## src/rtl/mac_link_pkg.sv

```systemverilog
// Shared constants, bus-select encodings and FSM state type for the MAC link host.
package mac_link_pkg;

   localparam int LANE_W        = 7;
   localparam int LANES         = 4;
   localparam int VEC_W         = LANE_W * LANES;
   localparam int BYTES_PER_VEC = 4;

   localparam logic [1:0] SEL_DATA = 2'b00;
   localparam logic [1:0] SEL_IDLE = 2'b01;
   localparam logic [1:0] SEL_READ = 2'b10;
   localparam logic [1:0] SEL_WGT  = 2'b11;

   typedef enum logic [2:0] {
      ST_IDLE,
      ST_SEND_D,
      ST_SEND_W,
      ST_SETTLE,
      ST_READ,
      ST_RESP
   } state_e;

   typedef logic [VEC_W-1:0] vec_t;

   function automatic int max_int(input int a, input int b);
      return (a > b) ? a : b;
   endfunction

endpackage

```

## src/rtl/mac_link_host_if.sv

```systemverilog
// Request/response handshakes plus the peripheral byte bus of the MAC link host.
interface mac_link_host_if;
   import mac_link_pkg::*;

   logic        req_valid;
   logic        req_ready;
   vec_t        req_data;
   vec_t        req_weights;
   logic        rsp_valid;
   logic        rsp_ready;
   logic [15:0] rsp_result;
   logic [7:0]  bus_out;
   logic [1:0]  bus_sel;
   logic [7:0]  bus_in;
   logic        busy;

   // slave = the host controller; master = sequencer and peripheral around it
   modport slave (
      input  req_valid, req_data, req_weights, rsp_ready, bus_in,
      output req_ready, rsp_valid, rsp_result, bus_out, bus_sel, busy
   );

   modport master (
      output req_valid, req_data, req_weights, rsp_ready, bus_in,
      input  req_ready, rsp_valid, rsp_result, bus_out, bus_sel, busy
   );

endinterface

```

## src/rtl/mac_link_ser.sv

```systemverilog
// Loadable 28-bit to 4-byte MSB-first serializer; byte_o is the byte the next take consumes.
module mac_link_ser
   import mac_link_pkg::*;
(
   input  logic       clk,
   input  logic       rst,
   input  logic       load_i,
   input  logic       take_i,
   input  vec_t       vec_i,
   output logic [7:0] byte_o
);

   localparam int PAD_W = 8 * BYTES_PER_VEC;

   logic [PAD_W-1:0] padded;
   logic [PAD_W-1:0] sh_q;
   logic [PAD_W-1:0] sh_d;

   assign padded = {{(PAD_W-VEC_W){1'b0}}, vec_i};

   // A load that is also a take bypasses the register, so byte 0 leaves on the loading edge.
   assign byte_o = load_i ? padded[PAD_W-1 -: 8] : sh_q[PAD_W-1 -: 8];

   // NOTE: every variable assigned in always_comb gets a default first, so no latch is inferred.
   always_comb begin
      sh_d = sh_q;
      if (load_i) begin
         sh_d = take_i ? (padded << 8) : padded;
      end else if (take_i) begin
         sh_d = sh_q << 8;
      end
   end

   // NOTE: sequential state uses non-blocking assignments only.
   always_ff @(posedge clk or posedge rst) begin
      if (rst) begin
         sh_q <= '0;
      end else begin
         sh_q <= sh_d;
      end
   end

endmodule

```

## src/rtl/mac_link_host.sv

```systemverilog
// Host controller: serializes data/weights to the MAC peripheral, waits, reads back the 16-bit result.
module mac_link_host
   import mac_link_pkg::*;
#(
   parameter int RESULT_LAT = 2,
   parameter int READ_LAT   = 2
) (
   input  logic            clk,
   input  logic            rst,
   mac_link_host_if.slave  link
);

   localparam int CNT_MAX = max_int(BYTES_PER_VEC, max_int(RESULT_LAT, READ_LAT + 1));
   localparam int CW      = $clog2(CNT_MAX);

   localparam logic [CW-1:0] BEAT_LAST   = CW'(BYTES_PER_VEC - 1);
   localparam logic [CW-1:0] SETTLE_LAST = CW'(RESULT_LAT - 1);
   localparam logic [CW-1:0] HI_CYC      = CW'(READ_LAT - 1);
   localparam logic [CW-1:0] LO_CYC      = CW'(READ_LAT);

   state_e          state_q;
   logic [CW-1:0]   cnt_q;
   logic [7:0]      bus_out_q;
   logic [1:0]      bus_sel_q;
   logic            rsp_valid_q;
   logic [15:0]     rsp_result_q;
   logic [7:0]      hi_q;

   logic            accept;
   logic            d_take;
   logic            w_take;
   logic [7:0]      d_byte;
   logic [7:0]      w_byte;

   assign accept = (state_q == ST_IDLE) && link.req_valid;
   assign d_take = accept || ((state_q == ST_SEND_D) && (cnt_q != BEAT_LAST));
   // The weight stream starts on the edge that ends the last data beat.
   assign w_take = ((state_q == ST_SEND_D) && (cnt_q == BEAT_LAST)) ||
                   ((state_q == ST_SEND_W) && (cnt_q != BEAT_LAST));

   mac_link_ser u_ser_data (
      .clk    (clk),
      .rst    (rst),
      .load_i (accept),
      .take_i (d_take),
      .vec_i  (link.req_data),
      .byte_o (d_byte)
   );

   mac_link_ser u_ser_wgt (
      .clk    (clk),
      .rst    (rst),
      .load_i (accept),
      .take_i (w_take),
      .vec_i  (link.req_weights),
      .byte_o (w_byte)
   );

   always_ff @(posedge clk or posedge rst) begin
      if (rst) begin
         state_q      <= ST_IDLE;
         cnt_q        <= '0;
         bus_out_q    <= '0;
         bus_sel_q    <= SEL_IDLE;
         rsp_valid_q  <= 1'b0;
         rsp_result_q <= '0;
         hi_q         <= '0;
      end else begin
         unique case (state_q)
            ST_IDLE: begin
               if (accept) begin
                  state_q   <= ST_SEND_D;
                  cnt_q     <= '0;
                  bus_sel_q <= SEL_DATA;
                  bus_out_q <= d_byte;
               end
            end
            ST_SEND_D: begin
               if (cnt_q == BEAT_LAST) begin
                  state_q   <= ST_SEND_W;
                  cnt_q     <= '0;
                  bus_sel_q <= SEL_WGT;
                  bus_out_q <= w_byte;
               end else begin
                  cnt_q     <= cnt_q + 1'b1;
                  bus_out_q <= d_byte;
               end
            end
            ST_SEND_W: begin
               if (cnt_q == BEAT_LAST) begin
                  state_q   <= ST_SETTLE;
                  cnt_q     <= '0;
                  bus_sel_q <= SEL_IDLE;
                  bus_out_q <= '0;
               end else begin
                  cnt_q     <= cnt_q + 1'b1;
                  bus_out_q <= w_byte;
               end
            end
            ST_SETTLE: begin
               if (cnt_q == SETTLE_LAST) begin
                  state_q   <= ST_READ;
                  cnt_q     <= '0;
                  bus_sel_q <= SEL_READ;
               end else begin
                  cnt_q <= cnt_q + 1'b1;
               end
            end
            ST_READ: begin
               if (cnt_q == HI_CYC) begin
                  hi_q <= link.bus_in;
               end
               if (cnt_q == LO_CYC) begin
                  state_q      <= ST_RESP;
                  cnt_q        <= '0;
                  bus_sel_q    <= SEL_IDLE;
                  rsp_valid_q  <= 1'b1;
                  rsp_result_q <= {hi_q, link.bus_in};
               end else begin
                  cnt_q <= cnt_q + 1'b1;
               end
            end
            ST_RESP: begin
               if (link.rsp_ready) begin
                  state_q     <= ST_IDLE;
                  rsp_valid_q <= 1'b0;
               end
            end
            default: begin
               state_q   <= ST_IDLE;
               bus_sel_q <= SEL_IDLE;
            end
         endcase
      end
   end

   assign link.req_ready  = (state_q == ST_IDLE);
   assign link.busy       = (state_q != ST_IDLE);
   assign link.bus_out    = bus_out_q;
   assign link.bus_sel    = bus_sel_q;
   assign link.rsp_valid  = rsp_valid_q;
   assign link.rsp_result = rsp_result_q;

endmodule

```

## src/flat_wrapper.sv

```systemverilog
// flat-port wrapper written by rule: the top's interface ports become plain ports
module mac_link_host_flat import mac_link_pkg::*;
#(
   parameter int RESULT_LAT = 2,
   parameter int READ_LAT   = 2
)
  (clk, rst, link_req_valid, link_req_data, link_req_weights, link_rsp_ready, link_bus_in, link_req_ready, link_rsp_valid, link_rsp_result, link_bus_out, link_bus_sel, link_busy);
  mac_link_host_if link_i ();
  input  logic clk;
  input  logic rst;
  input wire logic [$bits(link_i.req_valid)-1:0] link_req_valid;
  input wire logic [$bits(link_i.req_data)-1:0] link_req_data;
  input wire logic [$bits(link_i.req_weights)-1:0] link_req_weights;
  input wire logic [$bits(link_i.rsp_ready)-1:0] link_rsp_ready;
  input wire logic [$bits(link_i.bus_in)-1:0] link_bus_in;
  output wire logic [$bits(link_i.req_ready)-1:0] link_req_ready;
  output wire logic [$bits(link_i.rsp_valid)-1:0] link_rsp_valid;
  output wire logic [$bits(link_i.rsp_result)-1:0] link_rsp_result;
  output wire logic [$bits(link_i.bus_out)-1:0] link_bus_out;
  output wire logic [$bits(link_i.bus_sel)-1:0] link_bus_sel;
  output wire logic [$bits(link_i.busy)-1:0] link_busy;
  assign link_i.req_valid = link_req_valid;
  assign link_i.req_data = link_req_data;
  assign link_i.req_weights = link_req_weights;
  assign link_i.rsp_ready = link_rsp_ready;
  assign link_i.bus_in = link_bus_in;
  assign link_req_ready = link_i.req_ready;
  assign link_rsp_valid = link_i.rsp_valid;
  assign link_rsp_result = link_i.rsp_result;
  assign link_bus_out = link_i.bus_out;
  assign link_bus_sel = link_i.bus_sel;
  assign link_busy = link_i.busy;
  mac_link_host #(.RESULT_LAT(RESULT_LAT), .READ_LAT(READ_LAT)) u_core (.clk(clk), .rst(rst), .link(link_i));
endmodule
```

## config.mk

```make
export PLATFORM = asap7
export DESIGN_NAME = mac_link_host_flat
export DESIGN_NICKNAME = d
export VERILOG_FILES = /design/src/rtl/mac_link_pkg.sv /design/src/rtl/mac_link_host_if.sv /design/src/rtl/mac_link_ser.sv /design/src/rtl/mac_link_host.sv /design/src/flat_wrapper.sv
export SDC_FILE = /design/constraint.sdc
export NUM_CORES = 1
export LEC_CHECK = 0
export BUFFER_PORTS_ARGS = -buffer_cell BUFx2_ASAP7_75t_R
export CAP_MARGIN = 25
export CORE_ASPECT_RATIO = 0.9
export CORE_MARGIN = 1.5
export CORE_UTILIZATION = 50
export CORNER = BC
export DETAILED_ROUTE_END_ITERATION = 12
export PLACE_DENSITY = 0.73
export REMOVE_ABC_BUFFERS = 1
export SYNTH_ARGS = -nofsm -noshare
export SYNTH_HDL_FRONTEND = slang
export SYNTH_HIERARCHICAL = 1
export SYNTH_MINIMUM_KEEP_SIZE = 0
export SYNTH_SLANG_ARGS = --single-unit
```

## constraint.sdc

```tcl
# times in ps, capacitances in fF
create_clock -name clk -period 280 [get_ports clk]
set_input_delay 56 -clock clk [delete_from_list [all_inputs] [get_ports clk]]
set_output_delay 56 -clock clk [all_outputs]
set_load 3 [all_outputs]
```

==> flow_metrics.env, run 1 <==
export IMPL_synth_cell_types=37
export IMPL_cts_root_buffer="BUFx4"
export IMPL_ant_nets=0
export IMPL_cts_path_max_buffers=2
export IMPL_final_cells=832
export IMPL_overflow=0
export IMPL_wirelength_um=1510
export IMPL_grt_pass1_vias=5091
export IMPL_syn_inst=552
export IMPL_seq_area_um2=39.42
export IMPL_clkSinkCount=104
export IMPL_cts_hold_buf=0
export IMPL_ys_seq_area_share_pct=47.51
export IMPL_startpoint_type="flop"
export IMPL_finClkSkew_ps=3.831
export IMPL_min_path_cells=2
export IMPL_syn_area_um2=82.99
export IMPL_worstPathRequired_ps=224
export IMPL_rrSetupSlack_ps=50
export IMPL_dpl_hpwl_um=1110
export IMPL_num_fill_cells=856
export IMPL_nets=807
export IMPL_peakVddDrop_uv=9482
export IMPL_period_share_pct=83.12
export IMPL_ys_ff_latch=104
export IMPL_wl_per_cell_um=1.815
export IMPL_path_max_fanout=6
export IMPL_p_leak_uw=0.04714
export IMPL_cts_inserted_buffers=9
export IMPL_drive_gt1_share_pct=36.16
export IMPL_min_period_ps=232.7
export IMPL_place_ws_ps=56.17
export IMPL_hp_start="link_bus_in[0]"
export IMPL_r2r_end="u_core/u_ser_data/sh_q[23]$_DFFE_PP0P_"
export IMPL_hold_end="u_core/hi_q[0]$_DFFE_PP0P_"
export IMPL_antenna_cells=0
export IMPL_worst_slack_ps=47.27
export IMPL_dr_wl_m4_um=130
export IMPL_maxSlewViolCount=0
export IMPL_rows=44
export IMPL_setup_viol=0
export IMPL_grt_total_usage_pct=7.455
export IMPL_cp_end_kind="output pin"
export IMPL_grt_pass1_wl_um=2493
export IMPL_wl_m2_um=603
export IMPL_synthTopCellsByArea="DFFASRHQNx1, NOR2x1, OA21x2"
export IMPL_fmax_mhz=4297
export IMPL_cts_tree="built"
export IMPL_drcViolationCount=0
export IMPL_gp_congestion=0.5373
export IMPL_final_cell_area_um2=95.69
export IMPL_die_w_um=16.58
export IMPL_core_um2=161.0
export IMPL_cts_resized=0
export IMPL_avgSynthCellArea_um2=0.1503
export IMPL_synth_top_cell_area_share_pct=47.51
export IMPL_clk_pin_slew_ps=23
export IMPL_ff2ff_path_depth=6
export IMPL_slew_headroom_pct=68.29
export IMPL_yosys_warnings=35
export IMPL_initial_core_util_pct=51.54
export IMPL_yosys_area_top_type="DFFASRHQNx1"
export IMPL_maxCapViolCount=0
export IMPL_vias=5387
export IMPL_die_height_um=15.22
export IMPL_dr_pass1_iters=3
export IMPL_postCtsSetupRepairBufs=0
export IMPL_status="completed"
export IMPL_worst_pin_slew_ps=101.5
export IMPL_min_path_type="primary input to flop"
export IMPL_h_tree_depth=3
export IMPL_wl_m3_um=732
export IMPL_hold_viol=0
export IMPL_place_area_um2=94.01
export IMPL_r2r_start="u_core/state_q[0]$_DFFE_PP0P_"
export IMPL_grt_max_degree=50
export IMPL_worst_setup_path_type="flop to output pin"
export IMPL_rsz0062_at_grt="no"
export IMPL_dp_cells=816
export IMPL_die_area_um2=252.4
export IMPL_multiInputGateArea_um2=36.46
export IMPL_syn_to_final_growth_pct=15.30
export IMPL_ios=97
export IMPL_power_density_nw_per_um2=33190
export IMPL_cp_data_arrival_time_ps=177
export IMPL_drt_initial_drc_count=83
export IMPL_insertion_delay_ps=50
export IMPL_tns_ps=0
export IMPL_portBuffers=96
export IMPL_via_per_inst=6.475
==> metrics by stage <==
stage          total power [µW]  hold slack (ps)  util [%]
5_1_grt                    3298            16.26     59.43
3_5_place_dp               2884            39.74     58.38
4_1_cts                    3191            18.40     59.43
2_1_floorplan              2607            37.99         -
3_3_place_gp               2862            39.55     58.38
6_report                   3176            20.36     59.43
==> routing by layer <==
metal,GRT usage [%],vias to the layer above,share of wire [%]
M1,-,2063,-
M2,17.24,2986,40
M3,14.50,289,48
M4,2.989,49,8.6
M5,1.702,0,3.0
M6,0,0,0
M7,0,-,0
==> worst max path at each step <==
stage,from,to,slack (ps),depth (start not counted)
2_1_floorplan,u_core/state_q[1]$_DFFE_PP0P_,u_core/u_ser_wgt/sh_q[16]$_DFFE_PP0P_,-41,7
3_3_place_gp,u_core/cnt_q[1]$_DFFE_PP0P_,u_core/u_ser_wgt/sh_q[26]$_DFFE_PP0P_,59,7
3_5_place_dp,u_core/cnt_q[1]$_DFFE_PP0P_,u_core/u_ser_wgt/sh_q[26]$_DFFE_PP0P_,56,7
4_1_cts,u_core/state_q[2]$_DFFE_PP0P_,link_busy,46,3
5_1_grt,u_core/state_q[2]$_DFFE_PP0P_,link_busy,39,3
6_report,u_core/state_q[2]$_DFFE_PP0P_,link_busy,47,3
==> cell usage in the layout (no fill, tap or decap), drive strengths merged, types with 2 or more instances in the layout <==
cell / instances
BUF: 124
OA211: 2
AND3: 5
AND4: 3
NAND2: 38
AO21: 19
AND2: 39
TIEHI: 104
OR3: 40
OR2: 10
NOR3: 16
INV: 54
OA21: 64
DFFASRHQN: 104
OR4: 3
AO22: 8
XNOR2: 2
AO221: 8
AOI21: 17
NOR2: 79
AO31: 2
==> area by class of cell <==
class / count / share of cell area, %
Sequential cell: 104 / 41.20
Clock buffer: 12 / 1.402
Inverter: 50 / 2.362
Clock inverter: 4 / 0.3504
Timing Repair Buffer: 112 / 9.142
Multi-Input combinational cell: 358 / 38.11
Tap cell: 88 / 2.682
Tie cell: 104 / 4.754
==> registers in the layout, summed over array words and instances, names as in the netlist, 2 cells and up <==
name,count
u_core/u_ser_data/sh_q,32
u_core/state_q,3
u_core/hi_q,8
u_core/link.bus_sel,2
u_core/u_ser_wgt/sh_q,32
u_core/cnt_q,2
u_core/link.bus_out,8
u_core/link.rsp_result,16
==> report_power, final <==
| part | internal (µW) | switching (µW) | leakage (µW) |
|---|---|---|---|
| sequential | 908 | 149 | 0.0116 |
| combinational | 874 | 935 | 0.0342 |
| clock | 122 | 187 | 0.00128 |
==> logic make-up (layout without fill, tap and decap cells) <==
family	Yosys count	after routing	synth area share [%]
compound gates	122	122	16.34
xor+xnor	3	3	0.5973
buf+inv	87	178	8.398
other cells	3	104	0.1581
flops	104	104	47.51
simple gates	233	233	27.00
==> critical path: stages, from the launching register on <==
cell and delay (ps):
DFFASRHQNx1 65, AND3x4 32, INVx1 11, BUFx2 19
==> synthesized netlist by cell type <==
| cell | instances |
|---|---|
| OA21x2 | 64 |
| OA211x2 | 2 |
| XOR2x2 | 1 |
| DFFASRHQNx1 | 104 |
| AO31x2 | 2 |
| AOI21x1 | 17 |
| AND2x4 | 9 |
| OR3x2 | 1 |
| AND3x1 | 4 |
| AO32x1 | 1 |
| OR2x2 | 10 |
| AO22x2 | 2 |
| XNOR2x1 | 1 |
| AO22x1 | 6 |
| NOR3x1 | 16 |
| NOR2x1 | 77 |
| AND3x4 | 1 |
| BUFx2 | 7 |
| OR3x1 | 39 |
| INVx2 | 1 |
| AND2x2 | 30 |
| NAND2x1 | 38 |
| TIEHIx1 | 3 |
| BUFx12f | 6 |
| INVx5 | 1 |
| BUFx4f | 2 |
| AO21x1 | 13 |
| AO21x2 | 6 |
| OAI21x1 | 1 |
| OR4x1 | 3 |
| AND4x1 | 3 |
| BUFx6f | 8 |
| BUFx3 | 14 |
| NOR2x2 | 2 |
| INVx1 | 48 |
| AO221x2 | 8 |
| XNOR2x2 | 1 |
Power figures use the tool's default switching activity.
==> run 2, diff against run 1 <==
--- a/config.mk
+++ b/config.mk
@@ -12,7 +12,7 @@
 export CORE_UTILIZATION = 50
 export CORNER = BC
 export DETAILED_ROUTE_END_ITERATION = 12
-export PLACE_DENSITY = 0.73
+export PLACE_DENSITY = 0.76
 export REMOVE_ABC_BUFFERS = 1
 export SYNTH_ARGS = -nofsm -noshare
 export SYNTH_HDL_FRONTEND = slang
==> constraint.sdc (replaced) <==
# times in ps, capacitances in fF
create_clock -name clk -period 190 [get_ports clk]
set_input_delay 38 -clock clk [delete_from_list [all_inputs] [get_ports clk]]
set_output_delay 38 -clock clk [all_outputs]
set_load 3 [all_outputs]
==> flow_metrics.env, run 2 (synthesized netlist as in run 1, its figures left out) <==
export IMPL_rows=44
export IMPL_worst_pin_slew_ps=87.31
export IMPL_setup_viol=94
export IMPL_min_path_type="primary input to flop"
export IMPL_slew_headroom_pct=72.72
export IMPL_finClkSkew_ps=3.309
export IMPL_die_area_um2=252.4
export IMPL_path_delay_family="flip-flops"
export IMPL_min_path_cells=2
export IMPL_ios=97
export IMPL_place_area_um2=98.01
export IMPL_via_per_inst=6.444
export IMPL_portBuffers=96
export IMPL_utilization_pct=66.62
export IMPL_grt_max_degree=33
export IMPL_grt_pass1_vias=5513
export IMPL_die_w_um=16.58
export IMPL_cts_inserted_buffers=9
export IMPL_clockPowerShare_pct=8.4
export IMPL_cp_num_cells=7
export IMPL_cts_root_buffer="BUFx4"
export IMPL_crit_path_cell_trace="XNOR2x1 > OR3x2 > OA21x2 > NOR2x2 > BUFx6f > OA21x2 > AO31x2"
export IMPL_power_density_nw_per_um2=51840
export IMPL_drcViolationCount=0
export IMPL_insertion_delay_ps=49
export IMPL_rsz0062_at_grt="yes"
export IMPL_maxCapViolCount=0
export IMPL_dr_pass1_iters=2
export IMPL_min_period_ps=208.8
export IMPL_p_comb_share_pct=63.9
export IMPL_max_stage_delay_ps=57
export IMPL_power_uw=5561
export IMPL_grt_total_usage_pct=8.117
export IMPL_maxSlewViolCount=0
export IMPL_antenna_cells=0
export IMPL_gp_congestion=0.5394
export IMPL_place_ws_ps=-20.83
export IMPL_cp_data_arrival_time_ps=244
export IMPL_worstPathRequired_ps=226
export IMPL_drt_initial_drc_count=133
export IMPL_num_fill_cells=783
export IMPL_dpl_hpwl_um=1187
export IMPL_wirelength_um=1685
export IMPL_seq_power_share_pct=27.8
export IMPL_period_share_pct=109.9
export IMPL_status="finished, violations left"
export IMPL_syn_to_final_growth_pct=29.27
export IMPL_drive_gt1_share_pct=45.40
export IMPL_nets=880
export IMPL_final_cell_area_um2=107.3
export IMPL_clk_pin_slew_ps=21
export IMPL_worst_slack_ps=-18.80
export IMPL_overflow=0
export IMPL_vias=5819
export IMPL_cp_end_kind="flop"
export IMPL_cts_tree="built"
export IMPL_cts_path_max_buffers=2
export IMPL_initial_core_util_pct=51.54
export IMPL_wl_per_cell_um=1.866
export IMPL_peakVddDrop_uv=14470
export IMPL_slowest_stage="DFFASRHQNx1"
export IMPL_startpoint_type="flop"
export IMPL_p_leak_uw=0.05939
export IMPL_fmax_mhz=4789
export IMPL_path_max_fanout=7
export IMPL_critPathBufInv=1
export IMPL_grt_pass1_wl_um=2700
export IMPL_ant_nets=0
export IMPL_sw_frac_of_total_pct=38.11
export IMPL_h_tree_depth=3
export IMPL_hold_viol=0
export IMPL_worst_setup_path_type="flop to flop"
export IMPL_clkSinkCount=104
export IMPL_ff2ff_path_depth=7
export IMPL_core_um2=161.0
export IMPL_net_switching_power_uw=2119
export IMPL_layout_common_cells="DFFASRHQNx1, TIEHIx1, BUFx2, NOR2x1, OA21x2"
export IMPL_violations="negative setup slack"
export IMPL_die_height_um=15.22
export IMPL_cpMostUsedCell="OA21x2"
export IMPL_p_int_uw=3442
## run 2: cell types whose count changed in the layout (fill, tap and decap cells not counted), sizes merged
| cell | delta |
|---|---|
| INV | -2 |
| NOR2 | +1 |
| BUF | +71 |
| AND2 | +1 |
## run 2: layout make-up
type	instances	area [µm²]	share of cell area (%)
multi-input combinational	360	38.49	35.88
tap	88	2.566	2.392
inverter	50	2.362	2.202
clock buffer	12	1.502	1.400
clock inverter	2	0.1604	0.1495
timing repair buffer	183	18.23	16.99
sequential	104	39.42	36.75
tie	104	4.549	4.240
## run 2: power groups by stage
stage	clock network (µW)	registers (µW)	logic, µW
floorplan	0	1580	2260
global placement	0	1550	2910
detailed placement	0	1560	2950
CTS	470	1540	3240
global route	493	1560	3690
finish	465	1550	3550
## run 2: worst paths after layout
| path | from | slack, ps | to |
|---|---|---|---|
| setup / recovery | u_core/state_q[1]$_DFFE_PP0P_ | -19 | u_core/u_ser_wgt/sh_q[26]$_DFFE_PP0P_ |
| hold / removal | link_bus_in[6] | 4 | u_core/hi_q[6]$_DFFE_PP0P_ |
| setup reg to reg | u_core/state_q[1]$_DFFE_PP0P_ | -19 | u_core/u_ser_wgt/sh_q[26]$_DFFE_PP0P_ |
| hold reg to reg | u_core/link.bus_sel[0]$_DFFE_PP1P_ | 40 | u_core/link.bus_sel[0]$_DFFE_PP1P_ |
| max in group asynchronous | rst | 124 | u_core/link.rsp_result[8]$_DFFE_PP0P_ |
| min in group asynchronous | rst | 7 | u_core/link.bus_out[0]$_DFFE_PP0P_ |
## run 2: per-layer routing
| metal | GRT usage (%) | up-vias | wire length, µm |
|---|---|---|---|
| M7 | 0 | - | 0 |
| M6 | 0 | 0 | 0 |
| M5 | 2.335 | 0 | 63 |
| M4 | 2.653 | 52 | 164 |
| M3 | 16.12 | 354 | 827 |
| M2 | 18.51 | 3207 | 629 |
| M1 | - | 2206 | - |
## run 2: per-stage QoR
| step | setup TNS [ps] | hold WS [ps] | cells |
|---|---|---|---|
| after global placement | -505.5 | 39.57 | 853 |
| after floorplan | -7592 | 37.99 | 616 |
| after global routing | -1132 | 0.05251 | 903 |
| final | -706.4 | 3.503 | 903 |
| after CTS | -405.2 | 1.048 | 892 |
| after detailed placement | -705.6 | 40.14 | 853 |
## run 2: what timing repair did
item / 4_1_cts / 5_1_grt
setup endpoints to repair: 97 / 101
setup buffers: 17 / 6
pin swaps: 14 / 18
resized for setup: 45 / 54
cloned: 8 / 2
hold endpoints to repair: 0 / 4
hold buffers: 0 / 4
==> run 3, diff against run 2 <==
==> constraint.sdc (replaced) <==
# times in ps, capacitances in fF
create_clock -name clk -period 182 [get_ports clk]
set_input_delay 36.4 -clock clk [delete_from_list [all_inputs] [get_ports clk]]
set_output_delay 36.4 -clock clk [all_outputs]
set_load 3 [all_outputs]
==> flow_metrics.env, run 3 (synthesized netlist as in run 1, its figures left out) <==
export IMPL_status="finished, violations left"
export IMPL_violations="negative setup slack"
export IMPL_overflow=0
export IMPL_nets=900
export IMPL_min_period_ps=208.4
export IMPL_rsz0062_at_grt="yes"
export IMPL_cts_tree="built"
export IMPL_rows=44
export IMPL_tns_ps=-1711
export IMPL_h_tree_depth=3
export IMPL_cts_inserted_buffers=9
export IMPL_ios=97
export IMPL_antenna_cells=0
export IMPL_utilization_pct=68.78
export IMPL_die_height_um=15.22
export IMPL_cts_root_buffer="BUFx4"
export IMPL_worstPathRequired_ps=219
export IMPL_p_leak_uw=0.06273
export IMPL_period_share_pct=114.5
export IMPL_initial_core_util_pct=51.54
export IMPL_dpl_hpwl_um=1183
export IMPL_place_ws_ps=-28.62
export IMPL_vias=5935
export IMPL_crit_path_cell_trace="XNOR2x1 > OR3x2 > OA21x2 > NOR2x2 > BUFx6f > BUFx6f > OR3x1 > AND2x2"
export IMPL_peakVddDrop_uv=15340
export IMPL_wl_m2_um=673
export IMPL_portBuffers=96
export IMPL_dr_pass1_iters=4
export IMPL_fmax_mhz=4798
export IMPL_core_um2=161.0
export IMPL_syn_to_final_growth_pct=33.45
export IMPL_ant_nets=0
export IMPL_grt_total_usage_pct=8.616
export IMPL_grt_max_degree=33
export IMPL_min_path_type="primary input to flop"
export IMPL_clkSinkCount=104
export IMPL_max_stage_delay_ps=57
export IMPL_clk_pin_slew_ps=23
export IMPL_worst_setup_path_type="flop to flop"
export IMPL_maxSlewViolCount=0
export IMPL_dr_wl_m4_um=162
export IMPL_maxCapViolCount=0
export IMPL_gp_congestion=0.5396
export IMPL_layout_common_cells="BUFx2, DFFASRHQNx1, TIEHIx1, NOR2x1, OA21x2"
export IMPL_wl_m3_um=883
export IMPL_slowest_stage="DFFASRHQNx1"
export IMPL_grt_pass1_vias=5769
export IMPL_place_area_um2=98.39
export IMPL_grt_pass1_wl_um=2871
export IMPL_drt_initial_drc_count=108
export IMPL_cp_end_kind="flop"
export IMPL_drive_gt1_share_pct=47.79
export IMPL_startpoint_type="flop"
export IMPL_finClkSkew_ps=3.210
export IMPL_worst_pin_slew_ps=89.52
export IMPL_wirelength_um=1771
export IMPL_worst_slack_ps=-26.42
export IMPL_insertion_delay_ps=50
export IMPL_hold_viol=0
export IMPL_setup_viol=103
export IMPL_die_w_um=16.58
export IMPL_die_area_um2=252.4
export IMPL_path_max_fanout=6
export IMPL_cpMostUsedCell="BUFx6f"
export IMPL_wl_per_cell_um=1.915
export IMPL_drcViolationCount=0
export IMPL_power_density_nw_per_um2=54840
export IMPL_cts_path_max_buffers=2
export IMPL_slew_headroom_pct=72.03
export IMPL_via_per_inst=6.416
export IMPL_final_cell_area_um2=110.8
export IMPL_cp_data_arrival_time_ps=245
==> run 3: final cells by class <==
| type | count | area, µm² |
|---|---|---|
| multi-input combinational | 360 | 39.18 |
| fill | 758 | 50.27 |
| inverter | 50 | 2.406 |
| timing repair buffer | 203 | 20.95 |
| sequential | 104 | 39.42 |
| tie | 104 | 4.549 |
| clock inverter | 4 | 0.3353 |
| clock buffer | 12 | 1.341 |
| tap | 88 | 2.566 |
==> run 3: worst paths after layout <==
| check | to | from | slack (ps) | depth (start not counted) |
|---|---|---|---|---|
| min in group asynchronous | u_core/link.bus_out[3]$_DFFE_PP0P_ | rst | 7 | 2 |
| hold / removal | u_core/state_q[2]$_DFFE_PP0P_ | link_rsp_ready | 6 | 3 |
| setup reg to reg | u_core/u_ser_wgt/sh_q[16]$_DFFE_PP0P_ | u_core/state_q[1]$_DFFE_PP0P_ | -26 | 8 |
| setup / recovery | u_core/u_ser_wgt/sh_q[16]$_DFFE_PP0P_ | u_core/state_q[1]$_DFFE_PP0P_ | -26 | 8 |
| max in group asynchronous | u_core/link.rsp_result[0]$_DFFE_PP0P_ | rst | 117 | 3 |
| hold reg to reg | u_core/link.bus_sel[0]$_DFFE_PP1P_ | u_core/link.bus_sel[0]$_DFFE_PP1P_ | 41 | 1 |
==> run 3: critical path, delay by kind of cell (launching register included) <==
family	cells	cell delay, ps
xor+xnor	1	20
compound gates	1	20
buf+inv	2	32
flops	1	57
simple gates	4	63
==> run 3: metrics by stage <==
stage          hold WS, ps  power (µW)  cells
3_5_place_dp         40.16        4735    858
6_report             5.650        6073    925
3_3_place_gp         39.56        4690    858
2_1_floorplan        37.99        4011    616
4_1_cts             0.1113        5849    915
5_1_grt              4.000        6273    925
==> run 3: timing repair <==
action                                  in CTS  in global routing
setup buffers                               23                 10
hold buffers                                 6                  2
gates resized for setup                    107                 30
hold endpoints to repair                     6                  2
endpoints found under the setup margin     100                102
gates cloned                                12                  2
pin swaps                                   33                  9
==> run 3: power by group <==
part           internal (µW)  switching [µW]  leakage, µW
combinational           2170            1810       0.0498
sequential              1400             218       0.0116
clock                    189             292      0.00128
total                   3750            2320       0.0627
==> run 3: routing by layer <==
layer	track usage (%)	up-vias	share of wire, %
M5	1.897	0	2.9
M2	19.74	3268	38
M7	0	-	0
M4	2.973	45	9.1
M1	-	2244	-
M3	17.32	378	50
M6	0	0	0
